--- config.mk ---
export PLATFORM = ihp-sg13g2
export DESIGN_NAME = fetch_unit
export DESIGN_NICKNAME = d
export VERILOG_FILES = /design/src/rtl/fetch_unit.sv
export SDC_FILE = /design/constraint.sdc
export NUM_CORES = 1
export LEC_CHECK = 0
export ABC_AREA = 0
export BUFFER_PORTS_ARGS = -buffer_cell sg13g2_buf_2
export CAP_MARGIN = 25
export CORE_UTILIZATION = 50
export CTS_CLUSTER_SIZE = 4
export DETAILED_ROUTE_END_ITERATION = 6
export PLACE_DENSITY = 0.75
export SETUP_SLACK_MARGIN = 0.3
export SYNTH_ARGS = -nofsm -noshare
export SYNTH_HDL_FRONTEND = slang
export SYNTH_SLANG_ARGS = --single-unit
export TNS_END_PERCENT = 30
--- constraint.sdc ---
create_clock -name clk -period 5.3 [get_ports clk]
set_input_delay 1.325 -clock clk [delete_from_list [all_inputs] [get_ports clk]]
set_output_delay 1.325 -clock clk [all_outputs]
set_load 0.1 [all_outputs]
--- src/rtl/fetch_unit.sv ---
// fetch_unit: PC, memory address drive, and a one-entry skid buffer in front of decode
module fetch_unit #(
  parameter int DATA_W = 16,
  parameter logic [DATA_W-1:0] RESET_PC = '0,
  parameter logic [DATA_W-1:0] HALT_OPCODE = '1
) (
  input  logic              clk,
  input  logic              reset,
  output logic [DATA_W-1:0] mem_addr,
  input  logic [DATA_W-1:0] mem_data,
  input  logic              stall,
  input  logic              redirect,
  input  logic [DATA_W-1:0] redirect_target,
  output logic [DATA_W-1:0] instr,
  output logic [DATA_W-1:0] instr_pc,
  output logic              instr_valid,
  output logic              halted
);
  typedef enum logic {RUN, HALTED} state_t;
  state_t state;
  logic [DATA_W-1:0] pc, req_pc, skid_instr, skid_pc;
  logic req_valid, skid_valid, halt_hit;
  assign halt_hit = req_valid && mem_data == HALT_OPCODE;
  assign mem_addr = redirect ? redirect_target : pc;
  // redirect beats stall beats normal flow; the in-flight word is parked in the skid while stalled
  always_ff @(posedge clk or posedge reset) begin
    if (reset) begin
      pc <= RESET_PC;
      req_valid <= 1'b0;
      req_pc <= '0;
      skid_valid <= 1'b0;
      skid_instr <= '0;
      skid_pc <= '0;
      instr <= '0;
      instr_pc <= '0;
      instr_valid <= 1'b0;
      state <= RUN;
      halted <= 1'b0;
    end else if (redirect) begin
      req_valid <= 1'b1;
      req_pc <= redirect_target;
      pc <= redirect_target + DATA_W'(1);
      skid_valid <= 1'b0;
      instr_valid <= 1'b0;
      state <= RUN;
      halted <= 1'b0;
    end else if (stall) begin
      req_valid <= 1'b0;
      if (req_valid && !skid_valid) begin
        skid_instr <= mem_data;
        skid_pc <= req_pc;
        skid_valid <= 1'b1;
      end
      if (halt_hit) begin
        state <= HALTED;
        halted <= 1'b1;
      end
    end else begin
      if (skid_valid) begin
        instr <= skid_instr;
        instr_pc <= skid_pc;
        instr_valid <= 1'b1;
        skid_valid <= 1'b0;
      end else if (req_valid) begin
        instr <= mem_data;
        instr_pc <= req_pc;
        instr_valid <= 1'b1;
      end else begin
        instr_valid <= 1'b0;
      end
      if (state == RUN && !halt_hit) begin
        req_valid <= 1'b1;
        req_pc <= pc;
        pc <= pc + DATA_W'(1);
      end else begin
        req_valid <= 1'b0;
      end
      if (halt_hit) begin
        state <= HALTED;
        halted <= 1'b1;
      end
    end
  end
endmodule

==> out/results.ini <==
[floorplan]
core_region_area_um2 = 16660
die_area_um2 = 27240
initial_core_util_pct = 50.76
tapCellCount = 0
die_h_um = 165.0
dieWidth_um = 165.0
row_count = 34
pin_count = 86

[worst_setup_path]
r2r_start = skid_valid$_DFFE_PP0P_
start_kind = input port
endpoint_kind = output port
critPathMaxStageDelay_ns = 0.29
cpMaxStageDelayCell = mux2_1
endpoint = mem_addr[8]
ff2ff_setup_slack_ns = 3.75
crit_chain = buf_2 -> buf_1 -> buf_1 -> mux2_1 -> buf_2
r2r_end = instr[8]$_DFFE_PP0P_
cp.required_ns = 3.97
path_class = input port to output port
critical_path.startpoint = redirect
crit_fanout = 8
cp.arrival_ns = 2.35
r2r_cells = 8

[cts]
clk_latency_ns = 0.34
cts_resized = 0
htreeDepth = 4
ctsHoldBuffers = 0
cts_tree = built
root_buffer = buf_4
cts_max_path_buffers = 2
numCtsBuffers = 17
clk_pin_slew_ns = 0.04
postCtsSetupBuffers = 0
cts.sinks = 100

[power_and_ir_drop]
internal_power_mw = 1.568
cellLeakagePower_nw = 500.6
powerDensity_nw_per_um2 = 220.0
switchingPower_mw = 0.5654
comb_power_share_pct = 21.6
p_clk_share_pct = 19.6
finalPower_mw = 2.134
ir_worst_vdd_mv = 1.514
p_sw_share_pct = 26.49
p_seq_share_pct = 58.8

[placed_design]
io_buffers = 85
pre_cts_ws_ns = 1.638
place_congestion = 0.5102
place_hpwl_um = 11400

[sta]
drv_fanout = 1
fmax_ghz = 0.2721
rsz0062_at_grt = false
hold_viol_final = 0
report.final.setup_viol = 0
finClkSkew_ns = 0.006599
setup_tns_ns = 0
setup_ws_ns = 1.625
worst_pin_slew_ns = 0.3216
slew-limit-headroom_pct = 87.18
finalCritPeriodShare_pct = 69.34
finalMaxSlewViolations = 0
fin_crit_ns = 3.675

[layout]
diodes = 0
final_cell_mix = 100 x dfrbpq_1, 85 x buf_2, 53 x mux2_1, 49 x buf_1, 48 x a21oi_1
syn_to_final_growth_pct = 14.72
final_common_cell = dfrbpq_1
layout.nets = 589
drive_gt1_share_pct = 19.54
finish.utilization_pct = 58.24

[yosys]
ys_types = 28
ys_ff_latch = 100
ys_seq_area_share_pct = 57.94
synth_warnings = 1
syn_avg_cell_area_um2 = 19.57
syn_area_um2 = 8455
synthCells = 432
syn-num-nets = 468
synth_ff_type = dfrbpq_1

[global_routing]
grt_pass1_vias = 3546
antenna_found_initial = 0
overflow = 0
grt_max_degree = 17
grtUsageTotal_pct = 7.312
grt_pass1_wl_um = 22370

[detailed_routing]
vias = 3427
wire_per_inst_um = 25.73
via_per_inst = 6.087
drt_wl_total_um = 14490
dr.pass1.iters = 4
first_iter_violations = 138
postRouteAntennaNets = 0
drc = 0

[outcome]
violations = max-fanout violations
status = complete, but fails checks

[run]
cap_violations = 0

[hold_path]
worst_hold_path_type = register to register

registers in the layout, indices dropped and copies added (netlist names):
register and cells:
instr_pc 16, pc 16, skid_instr 16, instr_valid 1, skid_pc 16, req_pc 16, state 1, instr 16
req_valid 1, skid_valid 1
routing by layer:
layer	wire [um]	global-route usage, %	vias up
Metal2	7619	17.92	1557
Metal4	341	0.1184	0
Metal1	-	-	1803
Metal5	0	0	-
Metal3	6525	11.85	67
worst min path at each step:
stage	from	endpoint	slack, ns	cells past startpoint
CTS	instr_pc[6]$_DFFE_PP0P_	instr_pc[6]$_DFFE_PP0P_	0.29	2
floorplan	pc[10]$_DFFE_PP0P_	pc[10]$_DFFE_PP0P_	0.26	2
finish	instr_pc[6]$_DFFE_PP0P_	instr_pc[6]$_DFFE_PP0P_	0.28	2
global route	instr_pc[12]$_DFFE_PP0P_	instr_pc[12]$_DFFE_PP0P_	0.30	2
detailed placement	instr[4]$_DFFE_PP0P_	instr[4]$_DFFE_PP0P_	0.28	2
global placement	instr[3]$_DFFE_PP0P_	instr[3]$_DFFE_PP0P_	0.27	2
logic make-up (layout without fill, tap and decap cells):
kind of cell / Yosys count / count (layout) / synth area share [%]
buffers and inverters: 43 / 174 / 4.743
flip-flops: 100 / 100 / 57.94
XOR/XNOR: 9 / 9 / 1.545
AO/OA/AOI/OAI: 101 / 101 / 11.07
multiplexers: 57 / 57 / 12.32
AND/OR/NAND/NOR: 122 / 122 / 12.38
cell usage after synthesis (all sizes together) (5+ instances only):
library cell,instances,area [um2]
a21o,5,63.50
a21oi,48,435.5
buf,32,339.3
nor2,17,123.4
inv,11,61.69
xnor2,9,130.6
dfrbpq,100,4899
nand2,45,326.6
nor3,9,96.16
mux2,57,1041
nor2b,32,290.3
o21ai,47,426.4
nand4,5,54.43
power groups by stage:
stage	Sequential, mW	Clock, mW	Combinational, mW
final	1.26	0.418	0.461
after global routing	1.27	0.452	0.487
after CTS	1.26	0.426	0.465
after detailed placement	1.27	0	0.463
after global placement	1.26	0	0.455
after floorplan	1.42	0	0.211
worst max-delay path, delay by kind of cell:
kind | cells | cell delay, ns
buffers and inverters | 4 | 0.74
multiplexers | 1 | 0.29
per-stage QoR:
| step | instances | cell area, um2 | hold WS [ns] |
|---|---|---|---|
| 2_1_floorplan | 432 | 8455 | 0.2619 |
| 3_3_place_gp | 534 | 9243 | 0.2710 |
| 3_5_place_dp | 534 | 9243 | 0.2751 |
| 4_1_cts | 563 | 9700 | 0.2863 |
| 5_1_grt | 563 | 9700 | 0.2981 |
| 6_report | 563 | 9700 | 0.2828 |
cell type report:
cell class | count | area, um2
clock inverters | 12 | 65.32
repair buffers | 134 | 1127
clock buffers | 17 | 391.9
inverters | 11 | 61.69
fillers | 840 | 6956
flip-flops and latches | 100 | 4899
multi-input cells | 289 | 3155
No activity file was read; power rests on OpenSTA's default activity.
